===== src/rtl/cube_frame_sequencer.sv =====
// cube_frame_sequencer: per-frame clear, edge-draw and buffer-swap controller for the rotating-cube renderer.
module cube_frame_sequencer #(
  parameter int SIZE       = 10,
  parameter int NUM_EDGES  = 12,
  parameter int COORD_W    = 16,
  parameter int ADDR_W     = 8,
  parameter int ANGLE_STEP = 3
) (
  input  logic                      clk,
  input  logic                      rst,
  input  logic                      frame_tick,
  output logic [3:0]                edge_idx,
  input  logic signed [COORD_W-1:0] edge_x0,
  input  logic signed [COORD_W-1:0] edge_y0,
  input  logic signed [COORD_W-1:0] edge_x1,
  input  logic signed [COORD_W-1:0] edge_y1,
  output logic [COORD_W-1:0]        line_x0,
  output logic [COORD_W-1:0]        line_y0,
  output logic [COORD_W-1:0]        line_x1,
  output logic [COORD_W-1:0]        line_y1,
  output logic                      line_start,
  input  logic                      line_busy,
  input  logic                      line_done,
  output logic                      clr_we,
  output logic [ADDR_W-1:0]         clr_addr,
  output logic                      draw_buf,
  output logic [8:0]                angle,
  output logic                      frame_ready,
  output logic                      overrun
);
  localparam int CELLS = (SIZE + 1) * (SIZE + 1);
  typedef enum logic [2:0] {IDLE, CLEAR, LOAD, START, WAIT, READY} state_t;
  state_t state_q, state_d;
  logic [3:0] edge_idx_q, edge_idx_d;
  logic [3:0][COORD_W-1:0] line_q, line_d;
  logic line_start_q, line_start_d, clr_we_q, clr_we_d;
  logic [ADDR_W-1:0] clr_addr_q, clr_addr_d;
  logic draw_buf_q, draw_buf_d, frame_ready_q, frame_ready_d, overrun_q, overrun_d;
  logic [8:0] angle_q, angle_d;
  function automatic logic [COORD_W-1:0] clamp(input logic signed [COORD_W-1:0] v);
    return v[COORD_W-1] ? '0 : (v > $signed(COORD_W'(SIZE)) ? COORD_W'(SIZE) : v);
  endfunction
  always_comb begin
    state_d       = state_q;
    edge_idx_d    = edge_idx_q;
    line_d        = line_q;
    line_start_d  = 1'b0;
    clr_we_d      = clr_we_q;
    clr_addr_d    = clr_addr_q;
    draw_buf_d    = draw_buf_q;
    angle_d       = angle_q;
    frame_ready_d = frame_ready_q;
    overrun_d     = overrun_q | (frame_tick && state_q != IDLE && state_q != READY);
    case (state_q)
      IDLE: if (frame_tick) begin
        state_d    = CLEAR;
        clr_we_d   = 1'b1;
        clr_addr_d = '0;
      end
      CLEAR: if (clr_addr_q == ADDR_W'(CELLS - 1)) begin
        state_d    = LOAD;
        clr_we_d   = 1'b0;
        clr_addr_d = '0;
        edge_idx_d = '0;
      end else clr_addr_d = clr_addr_q + ADDR_W'(1);
      LOAD: begin
        line_d  = {clamp(edge_x0), clamp(edge_y0), clamp(edge_x1), clamp(edge_y1)};
        state_d = START;
      end
      START: if (!line_busy) begin
        line_start_d = 1'b1;
        state_d      = WAIT;
      end
      WAIT: if (line_done) begin
        if (edge_idx_q == 4'(NUM_EDGES - 1)) begin
          state_d       = READY;
          frame_ready_d = 1'b1;
        end else begin
          edge_idx_d = edge_idx_q + 4'd1;
          state_d    = LOAD;
        end
      end
      READY: if (frame_tick) begin
        state_d       = CLEAR;
        clr_we_d      = 1'b1;
        clr_addr_d    = '0;
        frame_ready_d = 1'b0;
        draw_buf_d    = ~draw_buf_q;
        // wrap by subtraction first so the sum never exceeds 359
        angle_d       = angle_q >= 9'(360 - ANGLE_STEP) ? angle_q - 9'(360 - ANGLE_STEP)
                                                        : angle_q + 9'(ANGLE_STEP);
      end
      default: state_d = IDLE;
    endcase
  end
  always_ff @(posedge clk) begin
    if (rst) begin
      state_q       <= IDLE;
      edge_idx_q    <= '0;
      line_q        <= '0;
      line_start_q  <= 1'b0;
      clr_we_q      <= 1'b0;
      clr_addr_q    <= '0;
      draw_buf_q    <= 1'b0;
      angle_q       <= '0;
      frame_ready_q <= 1'b0;
      overrun_q     <= 1'b0;
    end else begin
      state_q       <= state_d;
      edge_idx_q    <= edge_idx_d;
      line_q        <= line_d;
      line_start_q  <= line_start_d;
      clr_we_q      <= clr_we_d;
      clr_addr_q    <= clr_addr_d;
      draw_buf_q    <= draw_buf_d;
      angle_q       <= angle_d;
      frame_ready_q <= frame_ready_d;
      overrun_q     <= overrun_d;
    end
  end
  assign edge_idx    = edge_idx_q;
  assign {line_x0, line_y0, line_x1, line_y1} = line_q;
  assign line_start  = line_start_q;
  assign clr_we      = clr_we_q;
  assign clr_addr    = clr_addr_q;
  assign draw_buf    = draw_buf_q;
  assign angle       = angle_q;
  assign frame_ready = frame_ready_q;
  assign overrun     = overrun_q;
endmodule

===== config.mk =====
export PLATFORM = ihp-sg13g2
export DESIGN_NAME = cube_frame_sequencer
export DESIGN_NICKNAME = d
export VERILOG_FILES = /design/src/rtl/cube_frame_sequencer.sv
export SDC_FILE = /design/constraint.sdc
export NUM_CORES = 1
export LEC_CHECK = 0
export ABC_AREA = 1
export BUFFER_PORTS_ARGS = -buffer_cell sg13g2_buf_2
export CORE_ASPECT_RATIO = 0.7
export CORE_MARGIN = 24
export CORE_UTILIZATION = 48
export DETAILED_ROUTE_END_ITERATION = 10
export HOLD_SLACK_MARGIN = 0.08
export PLACE_DENSITY = 0.87
export REMOVE_ABC_BUFFERS = 1
export SYNTH_ARGS = -nofsm -noshare
export SYNTH_HDL_FRONTEND = slang
export SYNTH_SLANG_ARGS = --single-unit

===== constraint.sdc =====
create_clock -name clk -period 2.35 [get_ports clk]
set_input_delay 0.235 -clock clk [delete_from_list [all_inputs] [get_ports clk]]
set_output_delay 0.235 -clock clk [all_outputs]
set_load 0.02 [all_outputs]

==> results.toml, run 1 <==
[worst_setup_path]
cp-endpoint = "line_y1[2]"
path_buf_inv = 3
reg2reg_depth = 8
crit_type = "reg2reg"
crit_arrival_ns = 1.39
critPathLaunchType = "flip-flop"
rr_startpoint = "state_q[1]"
critPathLaunch = "state_q[1]"
critPathRequiredTime_ns = 2.46
cpPeakStageDelay_ns = 0.27
path_delay_family = "simple AND/OR/NAND/NOR gates"
rrSetupSlack_ns = 1.07
reg2reg_to = "line_y1[2]"
path_depth = 8
path_cells = "inv_4, nor3_2, inv_2, buf_1, nor2_1, nor2b_1, a22oi_1, nor2_1"
cp-end-kind = "flip-flop"
crit_path_top_delay_cell = "dfrbpq_1"
critPathMaxFanout = 8
cpMostUsedCell = "nor2_1"

[hold_path]
holdCritStartpoint = "line_busy"
holdCritPathClass = "in2reg"

[placed_design]
gp_congestion = 0.608
dp_hpwl_um = 11300
dpl.cell_count = 520
io_buffers = 110

[logic_synthesis]
yosysTopAreaCell = "dfrbpq_1"
synth.most_common_cell = "buf_1"
ys_ff_latch = 45
synth_comb_area_leader = "simple AND/OR/NAND/NOR gates"
synth.avg_cell_area_um2 = 13.7
synth_xor_xnor_area_share_pct = 1.75
synthMuxAreaShare_pct = 0
synth_flop_cell = "dfrbpq_1"
seq_area_frac_synth_pct = 44.2
netlist_top_cells_area = "dfrbpq_1, buf_1, nor2_1"
ys_types = 33
synth_common_cells = "buf_1, nor2_1, dfrbpq_1, nand2_1, a21oi_1"
postSynthCellCount = 365
synth_compound_area_share_pct = 11.0
yosys_warnings = 1
synth_top_area_share_pct = 44.2
synthSimpleGateAreaFrac_pct = 30.4
synth_area_um2 = 4980

[sta]
hold_viol = 0
hold_ws_ns = 0.149
setup_viol = 0
fmaxAchievable_ghz = 0.779
final-max-slew-violation-count = 0
relSlewSlack_pct = 87.1
rsz0062_at_grt = "no"
finalCritPeriodShare_pct = 54.6
fanout_violations = 0
fin_crit_ns = 1.28
worst-slew-pin-transition_ns = 0.323
final.setup.tns_ns = 0
skew_ns = 0.00462

[clock_network]
cts_setup_buffers = 0
clkSinkCount = 45
ctsHoldBuffers = 0
cts_tree = "done"
clk_latency_ns = 0.23
clockBufferDepth = 2
cts_buffers = 9
cts_root_buffer = "buf_4"
h-tree-depth = 3
cts.repair.resized = 0
clk_pin_slew_ns = 0.04

[die]
rows = 21
tapCellCount = 0
die-area_um2 = 22600
die_h_um = 133
core_um2 = 9640
start_util_pct = 51.7
pin_count = 159
die_w_um = 170

[pwr]
p_leak_uw = 0.219
vdd_drop_max_uv = 6220
pwr_density_cell_nw_per_um2 = 295

[run_status]
status = "complete, no violations"

[grt]
groute.usage.overall_pct = 7.50
antenna_found_initial = 0
gr-total-overflow = 0
grt_max_degree = 9
grt_pass1_wl_um = 18900
grt_pass1_vias = 2715

[drt]
vias = 2653
drtIter0Drc = 152
via_per_inst = 4.99
route.detailed.drc = 0
dr.pass1.iters = 4
ant_nets = 0
detail_route.wl_per_cell_um = 24.4
drt_wl_total_um = 13000

[flow_run]
max-cap-violations = 0

[cells_and_area]
final_net_count = 600
drive_above_1_share_pct = 28.8
area_delta_synth_final_pct = 29.2
antennaDiodeCount = 0
regArea_um2 = 2200
fill_cells = 543
multiInputGateArea_um2 = 2150
final_util_pct = 66.8
fin_cells = 532
per-layer routing:
layer | global-route usage, % | routed length, um | up-vias | part of all wire (%)
Metal1 | - | - | 1428 | -
Metal2 | 20.3 | 7580 | 1172 | 58
Metal3 | 10.7 | 5140 | 53 | 40
Metal4 | 0.160 | 262 | 0 | 2.0
Metal5 | 0 | 0 | - | 0
worst min-delay path by stage:
| stage | end | slack (ns) | depth (start not counted) |
|---|---|---|---|
| 6_report | line_start | 0.15 | 2 |
| 5_1_grt | line_start | 0.13 | 2 |
| 4_1_cts | line_start | 0.14 | 2 |
| 3_5_place_dp | clr_we | 0.30 | 2 |
| 3_3_place_gp | overrun | 0.29 | 2 |
| 2_1_floorplan | angle[1] | 0.29 | 1 |
where the power goes:
| group | internal, uW | switching [uW] |
|---|---|---|
| Combinational | 145 | 287 |
| Clock | 145 | 171 |
| Sequential | 1110 | 38.1 |
| Total | 1400 | 496 |
sequential cells by signal, indices dropped and copies added, names as in the netlist:
register,count
clr_addr,8
overrun,1
state_q,3
clr_we,1
edge_idx,4
line_x0,4
draw_buf,1
line_y1,4
line_start,1
line_x1,4
angle,9
line_y0,4
frame_ready,1
cell usage in the layout (no fill, tap or decap), types with 14 or more instances in the layout:
cell	instances
dfrbpq_1	45
tiehi	45
nor2_1	46
nand3_1	14
tielo	48
inv_1	27
nand2_1	42
nor3_1	21
buf_2	110
a21oi_1	26
kinds of logic (layout without fill, tap and decap cells):
kind of cell    after synthesis  after routing
compound gates               55             55
flops                        45             45
xor+xnor                      6              6
simple gates                171            171
other cells                   2             93
buf+inv                      86            162
through the flow:
step / power, uW / setup WS (ns) / area [um^2]
3_5_place_dp: 1580 / 1.10 / 6290
4_1_cts: 1900 / 1.08 / 6440
3_3_place_gp: 1560 / 1.17 / 6290
2_1_floorplan: 1430 / 1.16 / 5220
6_report: 1900 / 1.07 / 6440
5_1_grt: 1980 / 0.925 / 6440
area by class of cell:
cell class | instances | share of cell area, %
tie | 93 | 10.5
timing repair buffer | 120 | 16.6
inverter | 30 | 2.93
sequential | 45 | 34.2
clock inverter | 3 | 0.254
multi-input combinational | 232 | 33.4
clock buffer | 9 | 2.03
(Power assumes the default switching activity.)
==> run 2: changes to the inputs <==
CORE_UTILIZATION = 40   (was 48)
PLACE_DENSITY = 0.77   (was 0.87)
clock period = 1.1 ns   (was 2.35 ns; I/O delays follow)
==> results.toml, run 2 (synthesis results as in run 1) <==
[pwr]
p_leak_uw = 0.349
pwr_density_cell_nw_per_um2 = 610
vdd_drop_max_uv = 12800

[die]
rows = 24
start_util_pct = 41.3
die-area_um2 = 25600
tapCellCount = 0
pin_count = 159
core_um2 = 12100
die_h_um = 141
die_w_um = 181

[run_status]
status = "complete, no violations"

[clock_network]
h-tree-depth = 3
cts_buffers = 9
cts_tree = "done"
clkSinkCount = 45
clk_pin_slew_ns = 0.05
clk_latency_ns = 0.23
cts_root_buffer = "buf_4"
clockBufferDepth = 2

[worst_setup_path]
rr_startpoint = "state_q[0]"
critPathLaunchType = "flip-flop"
critPathRequiredTime_ns = 1.22
cp-end-kind = "flip-flop"
critPathMaxFanout = 7
reg2reg_depth = 7
rrSetupSlack_ns = 0.03
crit_arrival_ns = 1.19
reg2reg_to = "clr_addr[6]"
critPathLaunch = "state_q[0]"
crit_type = "reg2reg"

[sta]
setup_viol = 0
fmaxAchievable_ghz = 0.933
skew_ns = 0.00747
hold_ws_ns = 0.0870
fanout_violations = 0
worst-slew-pin-transition_ns = 0.200
finalCritPeriodShare_pct = 97.4
hold_viol = 0
fin_crit_ns = 1.07
relSlewSlack_pct = 92.0
rsz0062_at_grt = "yes"
final-max-slew-violation-count = 0
final.setup.tns_ns = 0

[grt]
metal3_usage_pct = 9.85
metal2_usage_pct = 18.4
grtUsagemetal4_pct = 0.196
grt_pass1_wl_um = 19500
busiest_layer = "Metal2"
antenna_found_initial = 0
grt_pass1_vias = 2836
grt_max_degree = 9
gr-total-overflow = 0
groute.usage.overall_pct = 6.82

[hold_path]
hold_end = "line_x1[2]"
hold_path_depth = 3
holdCritPathClass = "in2reg"
holdCritStartpoint = "edge_x1[2]"

[cells_and_area]
drive_above_1_share_pct = 33.3
final_common_cell = "buf_2"
largest_register_ffs = 9
final_net_count = 644
mostFrequentLayoutCells = "buf_2, tielo, tiehi"
antennaDiodeCount = 0
area_delta_synth_final_pct = 39.2

[drt]
via_per_inst = 4.90
ant_nets = 0
vias = 2820
route.detailed.drc = 0
dr.pass1.iters = 4
drtIter0Drc = 189
detail_route.wl_per_cell_um = 23.6
drt_wl_total_um = 13600

[flow_run]
max-cap-violations = 0

[placed_design]
gp_congestion = 0.611
io_buffers = 110
dp_hpwl_um = 11400
==> run 2: routing by layer <==
layer	routed length [um]	part of all wire (%)	vias up
Metal5	0	0	-
Metal4	377	2.8	0
Metal3	5350	39	61
Metal2	7900	58	1244
Metal1	-	-	1515
==> run 2: worst max-delay path, stage by stage (launching register included) <==
cell	delay, ns
dfrbpq_2	0.24
buf_1	0.10
a21oi_2	0.09
nand2_2	0.06
nand2_2	0.12
nor3_2	0.18
xnor2_1	0.13
nor2_1	0.04
==> run 2: what timing repair did <==
| item | in CTS | in global routing |
|---|---|---|
| pin swaps | 0 | 14 |
| cloned | 0 | 0 |
| hold buffers | 5 | 0 |
| hold endpoints to repair | 7 | 0 |
| resized for setup | 1 | 36 |
| setup endpoints to repair | 5 | 31 |
| setup buffers | 0 | 20 |
==> run 2: area by class of cell <==
type,count,area (um^2)
clock buffer,9,131
clock inverter,3,16.3
inverter,30,191
tie,93,675
timing repair buffer,164,1450
fill,707,5130
sequential,45,2230
multi-input combinational,232,2250
==> run 2: power by group <==
| part | total (uW) | internal [uW] | switching (uW) |
|---|---|---|---|
| logic | 1080 | 423 | 658 |
| registers | 2460 | 2390 | 75.7 |
| clock network | 687 | 309 | 378 |
| total | 4230 | 3120 | 1110 |
==> run 2: worst max path at each step <==
stage | endpoint | slack, ns | cells past startpoint
after CTS | angle[7] | 0.02 | 8
final | clr_addr[6] | 0.03 | 7
after detailed placement | clr_addr[5] | -0.02 | 8
after global placement | clr_addr[6] | 0.02 | 9
after floorplan | angle[6] | -0.09 | 7
after global routing | clr_addr[6] | -0.04 | 9
==> run 2: stage by stage <==
step           total power (uW)  setup slack (ns)  util [%]  cells  instance area [um^2]
2_1_floorplan              3050           -0.0863         -    400                  5220
3_3_place_gp               3380            0.0231      53.4    539                  6440
3_5_place_dp               3410           -0.0218      53.4    539                  6440
4_1_cts                    4100            0.0150      55.3    556                  6670
5_1_grt                    4420           -0.0447      57.5    576                  6940
6_report                   4230            0.0282      57.5    576                  6940
==> run 3: changes to the inputs <==
==> constraint.sdc (replaced) <==
create_clock -name clk -period 1.1 [get_ports clk]
set_input_delay 0.22 -clock clk [delete_from_list [all_inputs] [get_ports clk]]
set_output_delay 0.22 -clock clk [all_outputs]
set_load 0.02 [all_outputs]
==> results.toml, run 3 (synthesis results as in run 1) <==
[sta]
hold_viol = 0
worst-slew-pin-transition_ns = 0.226
skew_ns = 0.00686
hold_ws_ns = 0.118
rsz0062_at_grt = "yes"
relSlewSlack_pct = 91.0
finalCritPeriodShare_pct = 97.8
fanout_violations = 0
setup_viol = 0
fmaxAchievable_ghz = 0.929
final-max-slew-violation-count = 0
fin_crit_ns = 1.08

[drt]
ant_nets = 0
dr.pass1.iters = 4
drt_wl_total_um = 13500
via_per_inst = 4.77
route.detailed.drc = 0
detail_route.wl_per_cell_um = 23.7
vias = 2718
drtIter0Drc = 179

[clock_network]
cts_root_buffer = "buf_4"
cts_buffers = 9
ctsHoldBuffers = 0
cts_tree = "done"
clkSinkCount = 45
clk_pin_slew_ns = 0.05
h-tree-depth = 3
clockBufferDepth = 2
clk_latency_ns = 0.23

[grt]
grt_pass1_wl_um = 19300
busiest_layer = "Metal2"
grtUsagemetal4_pct = 0.125
groute.usage.overall_pct = 6.79
antenna_found_initial = 0
grt_pass1_vias = 2735
metal2_usage_pct = 18.0
metal3_usage_pct = 10.1
grt_max_degree = 9
gr-total-overflow = 0

[die]
die-area_um2 = 25600
pin_count = 159
start_util_pct = 41.3
rows = 24
core_um2 = 12100
die_w_um = 181
tapCellCount = 0
die_h_um = 141

[placed_design]
io_buffers = 110
gp_congestion = 0.611
dpl.cell_count = 542
dp_hpwl_um = 11500

[worst_setup_path]
crit_arrival_ns = 1.20
critPathLaunch = "state_q[0]"
reg2reg_to = "clr_addr[6]"
rr_startpoint = "state_q[0]"
cp-endpoint = "clr_addr[6]"
cp-end-kind = "flip-flop"
critPathMaxFanout = 8
crit_type = "reg2reg"
rrSetupSlack_ns = 0.02
critPathRequiredTime_ns = 1.22
reg2reg_depth = 7
critPathLaunchType = "flip-flop"

[pwr]
p_leak_uw = 0.355
seqPwrFrac_pct = 58.3
p_comb_share_pct = 25.4
p_int_uw = 3100
total_power_uw = 4220
switchingPower_uw = 1110
vdd_drop_max_uv = 8910
p_sw_share_pct = 26.4
pwr_density_cell_nw_per_um2 = 618
clkPwrFrac_pct = 16.3

[cells_and_area]
fin_cells = 570
antennaDiodeCount = 0
largest_register_ffs = 9
final_util_pct = 56.5
mostFrequentLayoutCells = "buf_2, tielo, tiehi"
area_delta_synth_final_pct = 36.9
final_net_count = 638
drive_above_1_share_pct = 31.9
final_common_cell = "buf_2"

[run_status]
status = "complete, no violations"

[hold_path]
holdCritPathClass = "in2reg"

[flow_run]
max-cap-violations = 0
## run 3: worst min path at each step
stage                            from     endpoint  slack (ns)  cells past startpoint
final                       line_busy   line_start        0.12                      2
after global routing        line_busy   line_start         0.1                      2
after floorplan                   rst     angle[1]        0.27                      1
after detailed placement  frame_ready  frame_ready        0.30                      2
after global placement    frame_ready  frame_ready        0.29                      2
after CTS                   line_busy   line_start        0.11                      2
## run 3: final cells by class
class | instances | area, um^2
clock buffer | 9 | 131
sequential | 45 | 2220
tie | 93 | 675
fill | 699 | 5240
timing repair buffer | 158 | 1360
clock inverter | 3 | 16.3
multi-input combinational | 232 | 2220
inverter | 30 | 192
## run 3: what timing repair did
| action | in CTS | in global routing |
|---|---|---|
| setup endpoints to repair | 8 | 32 |
| resized for setup | 2 | 27 |
| pin swaps | 1 | 10 |
| setup buffers | 2 | 14 |
## run 3: power groups by stage
stage / sequential (uW) / combinational (uW) / clock [uW]
final: 2460 / 1070 / 686
after global routing: 2460 / 1170 / 780
after CTS: 2450 / 955 / 710
after detailed placement: 2480 / 934 / 0
after global placement: 2480 / 906 / 0
after floorplan: 2520 / 531 / 0
## run 3: worst max-delay path, stage by stage, from the launching register on
cell and delay (ns):
dfrbpq_2 0.25, buf_1 0.11, a21oi_2 0.10, nand2_2 0.07, nand2_2 0.13, nor3_2 0.14
xnor2_1 0.12, nor2_1 0.04
## run 3: metrics by stage
stage | area [um^2] | setup TNS [ns] | setup slack (ns)
floorplan | 5220 | -0.158 | -0.0863
global placement | 6450 | 0 | 0.0423
detailed placement | 6450 | -0.0174 | -0.0112
CTS | 6620 | -0.000955 | -0.000955
global route | 6820 | -0.237 | -0.0503
finish | 6820 | 0 | 0.0240
## run 3: routing by layer
layer	wire [um]	part of all wire [%]
Metal5	0	0
Metal4	401	3.0
Metal3	5310	39
Metal2	7780	58
